===== config.mk =====
export PLATFORM = ihp-sg13g2
export DESIGN_NAME = if_ex_buffer
export DESIGN_NICKNAME = d
export VERILOG_FILES = /design/src/rtl/if_ex_buffer.sv
export SDC_FILE = /design/constraint.sdc
export NUM_CORES = 1
export LEC_CHECK = 0
export BUFFER_PORTS_ARGS = -buffer_cell sg13g2_buf_2
export CORE_AREA = 20 20 138 141
export CTS_CLUSTER_DIAMETER = 150
export DETAILED_ROUTE_END_ITERATION = 10
export DIE_AREA = 0 0 158 161
export GPL_ROUTABILITY_DRIVEN = 1
export PLACE_DENSITY = 0.82
export SETUP_SLACK_MARGIN = 0.1
export SYNTH_ARGS = -nofsm -noshare
export SYNTH_HDL_FRONTEND = slang
export SYNTH_SLANG_ARGS = --single-unit

===== constraint.sdc =====
create_clock -name clk -period 1.4 [get_ports clk]
set_clock_uncertainty 0.2 [all_clocks]
set_input_delay 0.07 -clock clk [delete_from_list [all_inputs] [get_ports clk]]
set_output_delay 0.07 -clock clk [all_outputs]
set_load 0.01 [all_outputs]

===== src/rtl/if_ex_buffer.sv =====
// IF/EX pipeline register with hold, bubble and squash control, a hold watchdog,
// and optional performance counters enabled by the IF_EX_PERF_CNT_EN macro.
module if_ex_buffer #(
   parameter logic [31:0] NOP_INSTR  = 32'h00000013,
   parameter int          WDOG_LIMIT = 16
) (
   input  logic        clk,
   input  logic        rst,
   input  logic [31:0] pc_if,
   input  logic [31:0] ir_if,
   input  logic        wren_if,
   input  logic        stall_if,
   input  logic        stall_ex,
   input  logic        flush,
   output logic [31:0] pc_ex,
   output logic [31:0] ir_ex,
   output logic        buff_wren,
   output logic        valid_ex,
   output logic [1:0]  state,
   output logic        stall_err,
   output logic [31:0] stall_cnt,
   output logic [31:0] bubble_cnt,
   output logic [31:0] flush_cnt
);

   typedef enum logic [1:0] {
      RUN    = 2'd0,
      HOLD   = 2'd1,
      BUBBLE = 2'd2,
      SQUASH = 2'd3
   } state_t;

   localparam int HW = $clog2(WDOG_LIMIT + 1);
   localparam logic [HW-1:0] HOLD_MAX = HW'(WDOG_LIMIT);

   state_t        state_q;
   logic [31:0]   pc_ex_q;
   logic [31:0]   ir_ex_q;
   logic          buff_wren_q;
   logic          valid_ex_q;
   logic          stall_err_q;
   logic [HW-1:0] hold_run_q;
   logic [HW-1:0] hold_run_d;
   logic          hold_edge;

   // A flush overrides both stalls, so a hold only happens when flush is low.
   assign hold_edge = ~flush & stall_if & stall_ex;

   always_comb begin
      hold_run_d = '0;
      if (hold_edge) begin
         hold_run_d = (hold_run_q == HOLD_MAX) ? hold_run_q : hold_run_q + 1'b1;
      end
   end

   always_ff @(posedge clk) begin
      if (rst) begin
         state_q     <= RUN;
         pc_ex_q     <= '0;
         ir_ex_q     <= NOP_INSTR;
         buff_wren_q <= 1'b0;
         valid_ex_q  <= 1'b0;
         stall_err_q <= 1'b0;
         hold_run_q  <= '0;
      end else begin
         hold_run_q <= hold_run_d;
         if (hold_run_d == HOLD_MAX) begin
            stall_err_q <= 1'b1;
         end
         if (flush) begin
            state_q     <= SQUASH;
            pc_ex_q     <= pc_if;
            ir_ex_q     <= NOP_INSTR;
            buff_wren_q <= 1'b0;
            valid_ex_q  <= 1'b0;
         end else if (stall_if && stall_ex) begin
            state_q <= HOLD;
         end else if (stall_if) begin
            state_q     <= BUBBLE;
            ir_ex_q     <= NOP_INSTR;
            buff_wren_q <= 1'b0;
            valid_ex_q  <= 1'b0;
         end else if (state_q == SQUASH) begin
            // Second squash cycle drops the synchronously fetched branch target slot.
            state_q     <= RUN;
            pc_ex_q     <= pc_if;
            ir_ex_q     <= NOP_INSTR;
            buff_wren_q <= 1'b0;
            valid_ex_q  <= 1'b0;
         end else begin
            state_q     <= RUN;
            pc_ex_q     <= pc_if;
            ir_ex_q     <= ir_if;
            buff_wren_q <= wren_if;
            valid_ex_q  <= 1'b1;
         end
      end
   end

   assign pc_ex     = pc_ex_q;
   assign ir_ex     = ir_ex_q;
   assign buff_wren = buff_wren_q;
   assign valid_ex  = valid_ex_q;
   assign state     = state_q;
   assign stall_err = stall_err_q;

`ifdef IF_EX_PERF_CNT_EN
   logic [31:0] stall_cnt_q;
   logic [31:0] bubble_cnt_q;
   logic [31:0] flush_cnt_q;
   logic        bubble_edge;

   assign bubble_edge = ~flush & stall_if & ~stall_ex;

   always_ff @(posedge clk) begin
      if (rst) begin
         stall_cnt_q  <= '0;
         bubble_cnt_q <= '0;
         flush_cnt_q  <= '0;
      end else begin
         if (hold_edge && stall_cnt_q != 32'hFFFF_FFFF) begin
            stall_cnt_q <= stall_cnt_q + 32'd1;
         end
         if (bubble_edge && bubble_cnt_q != 32'hFFFF_FFFF) begin
            bubble_cnt_q <= bubble_cnt_q + 32'd1;
         end
         if (flush && flush_cnt_q != 32'hFFFF_FFFF) begin
            flush_cnt_q <= flush_cnt_q + 32'd1;
         end
      end
   end

   assign stall_cnt  = stall_cnt_q;
   assign bubble_cnt = bubble_cnt_q;
   assign flush_cnt  = flush_cnt_q;
`else
   assign stall_cnt  = 32'd0;
   assign bubble_cnt = 32'd0;
   assign flush_cnt  = 32'd0;
`endif

endmodule


# [Word-level counts from Yosys, hierarchy flattened]
# Cells that the tools add are included.
[totals] ff_bits=74 inputBits=70 out_inout_bits=165 elab_cells=33
[classes] add_sub_neg=1 n_eq_ne=5 n_mux=14 bitwise_logic=3 n_reduce_logical=3
[op_table] cell="$mux W32" n=5
[op_table] cell="$eq A5 B5 Y1 const B" n=2
[op_table] cell="$mux W5" n=2
[op_table] cell="$mux W2" n=3
[op_table] cell="$add A5 B1 Y5 const B" n=1
[op_table] cell="$mux W1" n=4
[op_table] cell="$and A1 B1 Y1" n=2
[op_table] cell="$eq A2 B2 Y1 const B" n=1
[op_table] cell="$ne A2 B1 Y1 const B" n=1
[op_table] cell="$ne A2 B2 Y1 const B" n=1
[op_table] cell="$reduce_and A2 Y1" n=1
[op_table] cell="$reduce_or A2 Y1" n=1
[op_table] cell="$logic_and A1 B1 Y1" n=1
[op_table] cell="$not A1 Y1" n=1

# [Depth between registers and ports, before layout]
# Gate-level depths: netlist of run 1.
[logic_depth] word_depth=5 depth_mapped=6 depth_no_buf=4

# [Least setup slack after synthesis of run 1]
# Ideal clock, no wire load.
[synth_path] kind="register to register" from="reg state_q[1], in the netlist state[1]" to="reg ir_ex_q[10], in the netlist ir_ex[10]" setup_ns=0.116 arrival_time_ns=0.769 required_ns=1.084 path_slack_ns=0.314 stages_incl_launch_ff=6 path_buffers=1 synth_period_minus_slack_ns=1.086 path_cell_list="dfrbpq_1 > and2_1 > nor4_2 > buf_1 > a22oi_1 > inv_1"
[synth_via] elab_chain_cells=3
[synth_rtl] element="from (decl)" line_no="36" source="state_t state_q;"
[synth_rtl] element="from (signal assigned)" line_no="58" source="state_q <= RUN;"
[synth_rtl] element="from (signal assigned)" line_no="71" source="state_q <= SQUASH;"
[synth_rtl] element="from (signal assigned)" line_no="77" source="state_q <= HOLD;"
[synth_rtl] element="$eq A2 B2 Y1" line_no="83" source="end else if (state_q == SQUASH) begin"
[synth_rtl] element="$mux W32" line_no="83"
[synth_rtl] element="$mux W32" line_no="78" source="end else if (stall_if) begin"
[synth_rtl] element="to (signal assigned)" line_no="93" source="ir_ex_q <= ir_if;"
[synth_rtl] element="to (decl)" line_no="38" source="logic [31:0] ir_ex_q;"
# No other way between the ends.
# A chain may end at the register's enable or synchronous reset.

# [Final worst setup path of run 1]
[layout_path] from="in stall_if" to="reg pc_ex_q[8], in the netlist pc_ex[8]"
[layout_via] elab_chain_cells=3 elab_cells_between_ends=4 cone_classes="eq/ne (2); reduce/logical (2)"
[layout_rtl] element="from (decl)" line_no="12" source="input logic stall_if,"
[layout_rtl] element="$logic_and A1 B1 Y1" line_no="76" source="end else if (stall_if && stall_ex) begin"
[layout_rtl] element="$ne A2 B2 Y1 (no source line)"
[layout_rtl] element="$reduce_and A2 Y1 (no source line) *"
[layout_rtl] element="to (signal assigned)" line_no="72" source="pc_ex_q <= pc_if;"
[layout_rtl] element="to (signal assigned)" line_no="86" source="pc_ex_q <= pc_if;"
[layout_rtl] element="to (signal assigned)" line_no="92" source="pc_ex_q <= pc_if;"
[layout_rtl] element="to (decl)" line_no="37" source="logic [31:0] pc_ex_q;"
# Mark *: on every way between the ends. The rest lies on a longest branch, timed or not.

==> flow_summary.json, run 1 <==
{
  "status": "finished, violations left",
  "violations": "hold timing, fanout limit",
  "yosysTopAreaCell": "dfrbpq_1",
  "crit_path_end_kind": "register",
  "cts_tree": "done",
  "metal3_usage": 0.143,
  "grt_start_max_net_pins": 17,
  "synthToLayoutAreaGrowth_pct": 60.2,
  "clockPowerShare": 0.292,
  "ys_ff_latch": 74,
  "tightest_slew_ns": 0.235,
  "swShare": 0.175,
  "cp-start-kind": "primary input",
  "synthFlopType": "dfrbpq_1",
  "nNetsFinal": 787,
  "port_buffers": 138,
  "finalCriticalPeriod_ns": 1.24,
  "nWellTaps": 0,
  "num_rows": 31,
  "synth_area_um2": 6140,
  "setup_viol": 0,
  "cts_buffers": 17,
  "busiest_layer": "Metal2",
  "routedWlPerCell_um": 26.6,
  "multiInputGateArea_um2": 1410,
  "clkLatencyLatePin_ns": 0.33,
  "register_area_um2": 3630,
  "yosys_warnings": 1,
  "cts_root_buffer": "buf_4",
  "synth.top_cell.area_share": 0.591,
  "tns_ns": 0,
  "grt_pass1_wl_um": 26600,
  "antenna_found_initial": 0,
  "gr-total-overflow": 0,
  "synth_common_cells": "buf_1 (110), dfrbpq_1 (74), nand2_1 (65), inv_1 (39), a21oi_1 (35)",
  "p_int_w": 0.00408,
  "place_area_um2": 7930,
  "clockBufferDepth": 2,
  "min_path_type": "in2reg",
  "die_area_um2": 25400,
  "p_comb_frac": 0.106,
  "p_sw_w": 0.000866,
  "cts.sinks": 74,
  "yosysMostFrequentCell": "buf_1",
  "cp.required_ns": 1.41,
  "final-hold-violation-count": 6,
  "syn_inst": 386,
  "drv_cap": 0,
  "synth_cell_types": 25,
  "synth-seq-area-share": 0.591,
  "crit_type": "in2reg",
  "dp_hpwl_um": 13200,
  "initial_utilization": 0.445,
  "metal2_length_um": 10600,
  "die_w_um": 158,
  "vias": 3305,
  "grt.metal2_usage": 0.259,
  "die_y_um": 161,
  "seq_power_share": 0.602,
  "crit_arrival_ns": 1.25,
  "place_congestion": 0.607,
  "maxSlewHeadroom": 0.906,
  "fillCellCount": 606,
  "grt_pass1_vias": 3371,
  "finalCritPeriodShare": 0.889,
  "irDropWorstVdd_v": 0.0146,
  "whs_ns": -0.0886,
  "clkSlewWorstSetupHoldPaths_ns": 0.03,
  "wl_metal4_um": 660,
  "wl_metal3_um": 7920,
  "placeableCoreArea_um2": 13800,
  "max_freq_mhz": 803,
  "post_drt_via_cell_ratio": 4.58,
  "drive_gt1_frac": 0.225,
  "power_density_nw_per_um2": 503,
  "drc": 0,
  "drt_wl_total_um": 19200,
  "ios": 235,
  "drv_fanout": 1,
  "diodes": 0,
  "power.leakage_nw": 328,
  "use_metal4": 0,
  "design_area_um2": 9830,
  "synth_area_leaders": "dfrbpq_1 (59%), buf_1 (13%), nand2_1 (7.7%)",
  "avgSynthCellArea_um2": 15.9,
  "drt-pass1-iter-count": 4,
  "crit_fanout": 8,
  "rsz0062_at_grt": "false",
  "antenna_left": 0,
  "grt_util_all_layers": 0.0976,
  "drt_iter0_drc": 222,
  "finalMaxSlewViolations": 0,
  "htree_levels": 4
}
==> area by class of cell <==
| type | instances | share of cell area |
|---|---|---|
| sequential | 74 | 0.369 |
| multi-input combinational | 157 | 0.143 |
| inverter | 39 | 0.0216 |
| clock inverter | 6 | 0.00332 |
| tie | 170 | 0.126 |
| timing repair buffer | 258 | 0.298 |
| clock buffer | 17 | 0.0399 |
==> cells by family after synthesis <==
group,Yosys count,share of synthesized area
other cells,2,0.00237
flops,74,0.591
simple gates,83,0.106
buf+inv,153,0.178
compound gates,70,0.114
xor+xnor,4,0.00946
==> layout by cell type (no fill, tap or decap), drive strengths merged <==
master	Yosys	final
nand2	65	65
tiehi	1	74
inv	39	45
a22oi	33	33
o21ai	1	1
dlygate4sd3	0	87
nand3b	1	1
nand2b	2	2
buf	114	188
nor3	2	2
nor2b	1	1
nor4	2	2
dfrbpq	74	74
nand3	1	1
a21o	1	1
tielo	1	96
xnor2	2	2
and2	1	1
xor2	2	2
nor2	7	7
nand4	1	1
a21oi	35	35
==> what timing repair did <==
item	CTS	global route
hold endpoints to repair	74	8
hold buffers	86	1
setup endpoints to repair	0	13
setup buffers	0	5
resized for setup	0	3
==> per-layer routing <==
layer | up-vias | share of wire
Metal4 | 2 | 0.034
Metal1 | 1697 | -
Metal3 | 101 | 0.41
Metal5 | - | 0.00078
Metal2 | 1505 | 0.55
==> worst max-delay path, stage by stage <==
cell,delay [ns]
buf_2,0.08
nor2b_1,0.12
buf_1,0.20
buf_1,0.21
nand2_1,0.09
a21oi_1,0.09
dlygate4sd3_1,0.39
==> registers in the layout, indices dropped and copies added (netlist names) <==
name and cells:
ir_ex 32, valid_ex 1, stall_err 1, buff_wren 1
state 2, hold_run_q 5, pc_ex 32
==> path summary, 6_finish.rpt <==
kind                            endpoint  slack [ns]                   start  cells after the start
hold reg to reg   stall_err$_SDFFE_PP0P_        0.09  stall_err$_SDFFE_PP0P_                      2
setup / recovery   pc_ex[8]$_SDFFE_PP0P_        0.16                stall_if                      7
hold / removal     valid_ex$_SDFFE_PP0N_       -0.09                   flush                      4
setup reg to reg  ir_ex[23]$_SDFFE_PP0N_        0.16     state[1]$_SDFF_PP0_                      6
==> per-stage QoR <==
step | worst slack, ns | total power [W] | utilization | instances
final | 0.155 | 0.00495 | 0.713 | 721
after global routing | 0.103 | 0.00509 | 0.713 | 721
after CTS | 0.109 | 0.00491 | 0.708 | 715
after detailed placement | 0.125 | 0.00334 | 0.576 | 606
after global placement | 0.231 | 0.00332 | 0.575 | 605
after floorplan | 0.314 | 0.00322 | - | 554
==> power groups by stage <==
stage | Sequential (W) | Clock (W) | Combinational (W)
3_3_place_gp | 0.00300 | 0 | 0.000327
3_5_place_dp | 0.00300 | 0 | 0.000336
4_1_cts | 0.00297 | 0.00146 | 0.000483
2_1_floorplan | 0.00301 | 0 | 0.000206
6_report | 0.00298 | 0.00144 | 0.000526
5_1_grt | 0.00298 | 0.00154 | 0.000570
(Power assumes the default switching activity.)
==> run 2, diff against run 1 <==
==> constraint.sdc (replaced) <==
create_clock -name clk -period 1.2 [get_ports clk]
set_clock_uncertainty 0.2 [all_clocks]
set_input_delay 0.06 -clock clk [delete_from_list [all_inputs] [get_ports clk]]
set_output_delay 0.06 -clock clk [all_outputs]
set_load 0.01 [all_outputs]
==> run 2 against run 1 <==
Compared with the run above: the flow still finishes with violations (hold timing, fanout limit); wire length down 3.9%; sequential cell count unchanged; cell count down 1.4%; critical endpoint is now ir_ex[31]$_SDFFE_PP0N_.
==> flow_summary.json, run 2 (synthesized netlist as in run 1, its figures left out) <==
{
  "crit_arrival_ns": 1.11,
  "cts.sinks": 74,
  "initial_utilization": 0.445,
  "drv_cap": 0,
  "crit_fanout": 5,
  "drt_wl_total_um": 18400,
  "crit_path_end_kind": "register",
  "final_cell_mix": "buf_2 (148), tielo (96), dlygate4sd3_1 (76)",
  "final_common_cell": "buf_2",
  "vias": 3216,
  "irDropWorstVdd_v": 0.00806,
  "clkSlewWorstSetupHoldPaths_ns": 0.03,
  "place_congestion": 0.603,
  "antenna_left": 0,
  "min_to": "pc_ex[2]$_SDFFE_PP0P_",
  "drive_gt1_frac": 0.242,
  "finalNonFillerCells": 711,
  "crit_type": "reg2reg",
  "die_y_um": 161,
  "grt_util_all_layers": 0.0949,
  "r2r_end": "ir_ex[31]$_SDFFE_PP0N_",
  "pre_cts_ws_ns": 0.0577,
  "antenna_found_initial": 0,
  "diodes": 0,
  "holdPathStages": 5,
  "rsz0062_at_grt": "true",
  "grt_pass1_vias": 3381,
  "power.leakage_nw": 335,
  "cp.required_ns": 1.21,
  "placed_cells": 607,
  "htree_levels": 4,
  "final-hold-violation-count": 9,
  "cp-start-kind": "register",
  "placeableCoreArea_um2": 13800,
  "synthToLayoutAreaGrowth_pct": 58.4,
  "gr-total-overflow": 0,
  "utilization": 0.705,
  "clkLatencyLatePin_ns": 0.33,
  "setup_slack_ns": 0.0986,
  "port_buffers": 138,
  "min_from": "flush",
  "maxSlewHeadroom": 0.922,
  "timing.reg2reg.setup_slack_ns": 0.1,
  "die_area_um2": 25400,
  "cts_root_buffer": "buf_4",
  "drv_fanout": 1,
  "drc": 0,
  "status": "finished, violations left",
  "num_rows": 31,
  "min_path_type": "in2reg",
  "ios": 235,
  "cts_hold_buffers": 77,
  "tightest_slew_ns": 0.195,
  "finalCriticalPeriod_ns": 1.10,
  "finalMaxSlewViolations": 0,
  "routedWlPerCell_um": 25.9,
  "setup_viol": 0,
  "whs_ns": -0.0682,
  "nWellTaps": 0,
  "nNetsFinal": 777,
  "grt_pass1_wl_um": 26100,
  "worst_r2r_startpoint": "state[1]$_SDFF_PP0_",
  "cts_tree": "done",
  "cts_buffers": 17,
  "violations": "hold timing, fanout limit",
  "dp_hpwl_um": 13100,
  "drt_iter0_drc": 170,
  "max_freq_mhz": 908,
  "die_w_um": 158,
  "power_density_nw_per_um2": 592,
  "drt-pass1-iter-count": 4,
  "rr_worst_depth": 7,
  "post_drt_via_cell_ratio": 4.52,
  "clockBufferDepth": 2,
  "tns_ns": 0,
  "finalCritPeriodShare": 0.918,
  "grt_start_max_net_pins": 17
}
-- run 2: final cells by class --
type	count	area (um^2)
fillers	613	4060
repair buffers	248	2810
clock inverters	6	32.7
clock buffers	17	392
tie cells	170	1230
flip-flops and latches	74	3630
multi-input cells	157	1410
inverters	39	212
-- run 2: metrics by stage --
stage | power (W) | instance area, um^2
2_1_floorplan | 0.00376 | 7360
3_3_place_gp | 0.00389 | 7990
3_5_place_dp | 0.00390 | 7990
4_1_cts | 0.00573 | 9680
5_1_grt | 0.00593 | 9720
6_report | 0.00575 | 9720
-- run 2: report_power, final --
group | switching, W | internal, W | total (W)
combinational | 0.000300 | 0.000296 | 0.000596
sequential | 0.0000370 | 0.00344 | 0.00347
clock | 0.000661 | 0.00102 | 0.00168
-- run 2: worst max-delay path by stage --
stage	startpoint	endpoint	slack (ns)	depth (start not counted)
floorplan	state[1]$_SDFF_PP0_	ir_ex[10]$_SDFFE_PP0N_	0.11	5
global route	state[1]$_SDFF_PP0_	ir_ex[31]$_SDFFE_PP0N_	0.04	7
CTS	state[1]$_SDFF_PP0_	ir_ex[5]$_SDFFE_PP0N_	0.09	7
global placement	stall_if	pc_ex[19]$_SDFFE_PP0P_	0.07	6
finish	state[1]$_SDFF_PP0_	ir_ex[31]$_SDFFE_PP0N_	0.1	7
detailed placement	stall_if	pc_ex[14]$_SDFFE_PP0P_	0.06	6
-- run 2: worst max-delay path, cell delays in order (launching register included) --
cell	delay, ns
dfrbpq_2	0.18
and2_1	0.08
nor4_2	0.08
buf_2	0.13
buf_8	0.09
buf_2	0.09
a22oi_1	0.09
inv_1	0.04
-- run 2: routing by layer --
layer   track usage  wire, um  share of wire  vias up
Metal1            -         -              -     1674
Metal2        0.243     10100           0.55     1460
Metal3        0.142      7700           0.42       82
Metal4      0.00566       566          0.031        0
Metal5            0         0              0        -
-- run 2: repair_timing --
action,CTS,global route
setup endpoints to repair,21,21
hold endpoints to repair,74,6
resized for setup,3,5
pin swaps,0,5
setup buffers,1,4
==> run 3, diff against run 2 <==
--- a/config.mk
+++ b/config.mk
@@ -6,12 +6,14 @@
 export NUM_CORES = 1
 export LEC_CHECK = 0
 export BUFFER_PORTS_ARGS = -buffer_cell sg13g2_buf_2
-export CORE_AREA = 20 20 138 141
+export CELL_PAD_IN_SITES_DETAIL_PLACEMENT = 1
+export CELL_PAD_IN_SITES_GLOBAL_PLACEMENT = 2
+export CORE_AREA = 20 20 175 178
 export CTS_CLUSTER_DIAMETER = 150
 export DETAILED_ROUTE_END_ITERATION = 10
-export DIE_AREA = 0 0 158 161
+export DIE_AREA = 0 0 195 198
 export GPL_ROUTABILITY_DRIVEN = 1
-export PLACE_DENSITY = 0.82
+export PLACE_DENSITY_LB_ADDON = 0.1
 export SETUP_SLACK_MARGIN = 0.1
 export SYNTH_ARGS = -nofsm -noshare
 export SYNTH_HDL_FRONTEND = slang
==> run 3 against run 2 <==
Compared with the run above: the flow still finishes with violations (hold timing, fanout limit); critical path depth fell by 1; die area rose by 52%; register-to-register slack barely moved; maximum frequency rose by 0.62%; cell count rose by 0.42%; combinational power rose by 0.8%; largest power group unchanged; highest routed layer unchanged.
==> flow_summary.json, run 3 (synthesized netlist as in run 1, its figures left out) <==
{
  "status": "finished, violations left",
  "violations": "hold timing, fanout limit",
  "power_density_nw_per_um2": 678,
  "dp_hpwl_um": 14600,
  "drv_fanout": 1,
  "rsz0062_at_grt": "true",
  "synthToLayoutAreaGrowth_pct": 66.5,
  "die_w_um": 195,
  "wl_metal3_um": 8590,
  "p_int_w": 0.00576,
  "fillCellCount": 1676,
  "crit_fanout": 8,
  "maxSlewHeadroom": 0.922,
  "nNetsFinal": 780,
  "diodes": 0,
  "cp-startpoint": "state[0]$_SDFF_PP0_",
  "crit_end": "ir_ex[28]$_SDFFE_PP0N_",
  "cts_tree": "done",
  "clkLatencyLatePin_ns": 0.29,
  "die_area_um2": 38600,
  "cp_num_buf_inv": 3,
  "grt_start_max_net_pins": 17,
  "drive_gt1_frac": 0.246,
  "finalCriticalPeriod_ns": 1.09,
  "final_common_cell": "buf_2",
  "port_buffers": 138,
  "rr_worst_depth": 6,
  "critPathTopFamily": "buffers and inverters",
  "cp.depth": 6,
  "cp.required_ns": 1.17,
  "nWellTaps": 0,
  "num_rows": 41,
  "finalCritPeriodShare": 0.912,
  "cp_slowest_cell": "dfrbpq_1",
  "max_freq_mhz": 914,
  "setup_viol": 0,
  "irDropWorstVdd_v": 0.00671,
  "final-hold-violation-count": 6,
  "metal2_length_um": 9580,
  "crit_type": "reg2reg",
  "tns_ns": 0,
  "slowest_delay_ns": 0.18,
  "worst_r2r_startpoint": "state[0]$_SDFF_PP0_",
  "drc": 0,
  "tightest_slew_ns": 0.196,
  "r2r_end": "ir_ex[28]$_SDFFE_PP0N_",
  "seq_power_share": 0.502,
  "grt_util_all_layers": 0.0626,
  "gr-total-overflow": 0,
  "htree_levels": 4,
  "crit_top_cell": "buf_8",
  "die_y_um": 198,
  "swShare": 0.168,
  "p_comb_frac": 0.087,
  "clkSlewWorstSetupHoldPaths_ns": 0.03,
  "cp-start-kind": "register",
  "clockBufferDepth": 2,
  "place_congestion": 0.641,
  "placeableCoreArea_um2": 24000,
  "min_path_type": "in2reg",
  "antenna_left": 0,
  "cts_root_buffer": "buf_8",
  "ios": 235,
  "finalMaxSlewViolations": 0,
  "whs_ns": -0.0662,
  "power.leakage_nw": 877,
  "p_sw_w": 0.00117,
  "crit_arrival_ns": 1.07,
  "grt_pass1_wl_um": 26300,
  "vias": 3067,
  "initial_utilization": 0.256,
  "cts_buffers": 17,
  "clockPowerShare": 0.411,
  "grt_pass1_vias": 3502,
  "drt_iter0_drc": 100,
  "drt-pass1-iter-count": 4,
  "cp_cell_sequence": "and2_1 -> nor4_2 -> buf_8 -> buf_8 -> a22oi_1 -> inv_1",
  "wl_metal4_um": 10,
  "utilization": 0.427,
  "routedWlPerCell_um": 25.5,
  "timing.reg2reg.setup_slack_ns": 0.11,
  "crit_path_end_kind": "register",
  "final_cell_mix": "buf_2 (144), tielo (96), dlygate4sd3_1 (78)",
  "cts.sinks": 74,
  "post_drt_via_cell_ratio": 4.30,
  "drt_wl_total_um": 18200,
  "drv_cap": 0,
  "antenna_found_initial": 0
}
## run 3: cell types whose count changed in the layout (fill, tap and decap cells not counted)
cell / before / now
buf_16: 0 / 17
dfrbpq_2: 1 / 3
dfrbpq_1: 73 / 71
buf_4: 2 / 1
dlygate4sd3_1: 76 / 78
buf_8: 19 / 8
buf_2: 148 / 144
nor2b_1: 1 / 0
nor2b_2: 0 / 1
## run 3: timing repair
item                                   4_1_cts  5_1_grt
setup buffers                                0        4
resized for setup                            1       14
hold buffers                                77        2
endpoints found under the hold margin       73        7
pin swaps                                    0       17
setup endpoints to repair                    6       34
## run 3: layout make-up
cell class,count,area (um^2),share of cell area
clock buffers,17,749,0.0733
clock inverters,6,32.7,0.00320
inverters,39,212,0.0208
multi-input cells,157,1410,0.138
flip-flops and latches,74,3630,0.355
tie cells,170,1230,0.121
repair buffers,251,2950,0.289
## run 3: worst min-delay path by stage
stage | cells after the start | slack, ns | end | start
finish | 4 | -0.07 | hold_run_q[4]$_SDFF_PP0_ | stall_ex
global route | 4 | -0.05 | hold_run_q[0]$_SDFF_PP0_ | stall_ex
CTS | 5 | -0.08 | ir_ex[12]$_SDFFE_PP0N_ | stall_if
detailed placement | 3 | 0.04 | pc_ex[27]$_SDFFE_PP0P_ | pc_if[27]
global placement | 3 | 0.04 | pc_ex[1]$_SDFFE_PP0P_ | pc_if[1]
floorplan | 2 | -0.05 | state[0]$_SDFF_PP0_ | flush
## run 3: power groups by stage
stage / Sequential (W) / Combinational [W] / Clock (W)
global route: 0.00348 / 0.000666 / 0.00302
floorplan: 0.00352 / 0.000240 / 0
global placement: 0.00350 / 0.000407 / 0
finish: 0.00348 / 0.000601 / 0.00285
CTS: 0.00348 / 0.000563 / 0.00293
detailed placement: 0.00351 / 0.000408 / 0
## run 3: worst reg2reg max path, stage delays in order (launching register included)
cell,delay [ns]
dfrbpq_1,0.18
and2_1,0.09
nor4_2,0.17
buf_8,0.14
buf_8,0.09
a22oi_1,0.08
inv_1,0.04
## run 3: stage by stage
stage	total power [W]	hold slack [ns]	cells	instance area, um^2	setup slack [ns]
after floorplan	0.00376	-0.0455	554	7360	0.114
after global placement	0.00391	0.0365	609	8030	0.0929
after detailed placement	0.00391	0.0409	609	8030	0.0659
after CTS	0.00697	-0.0845	709	10100	0.0943
after global routing	0.00717	-0.0540	714	10200	0.0547
final	0.00693	-0.0662	714	10200	0.105
## run 3: metal layers
layer	share of wire	track usage	vias to the layer above
Metal1	-	-	1686
Metal3	0.47	0.108	2
Metal2	0.53	0.147	1379
Metal4	0.00055	0	0
Metal5	0	0	-
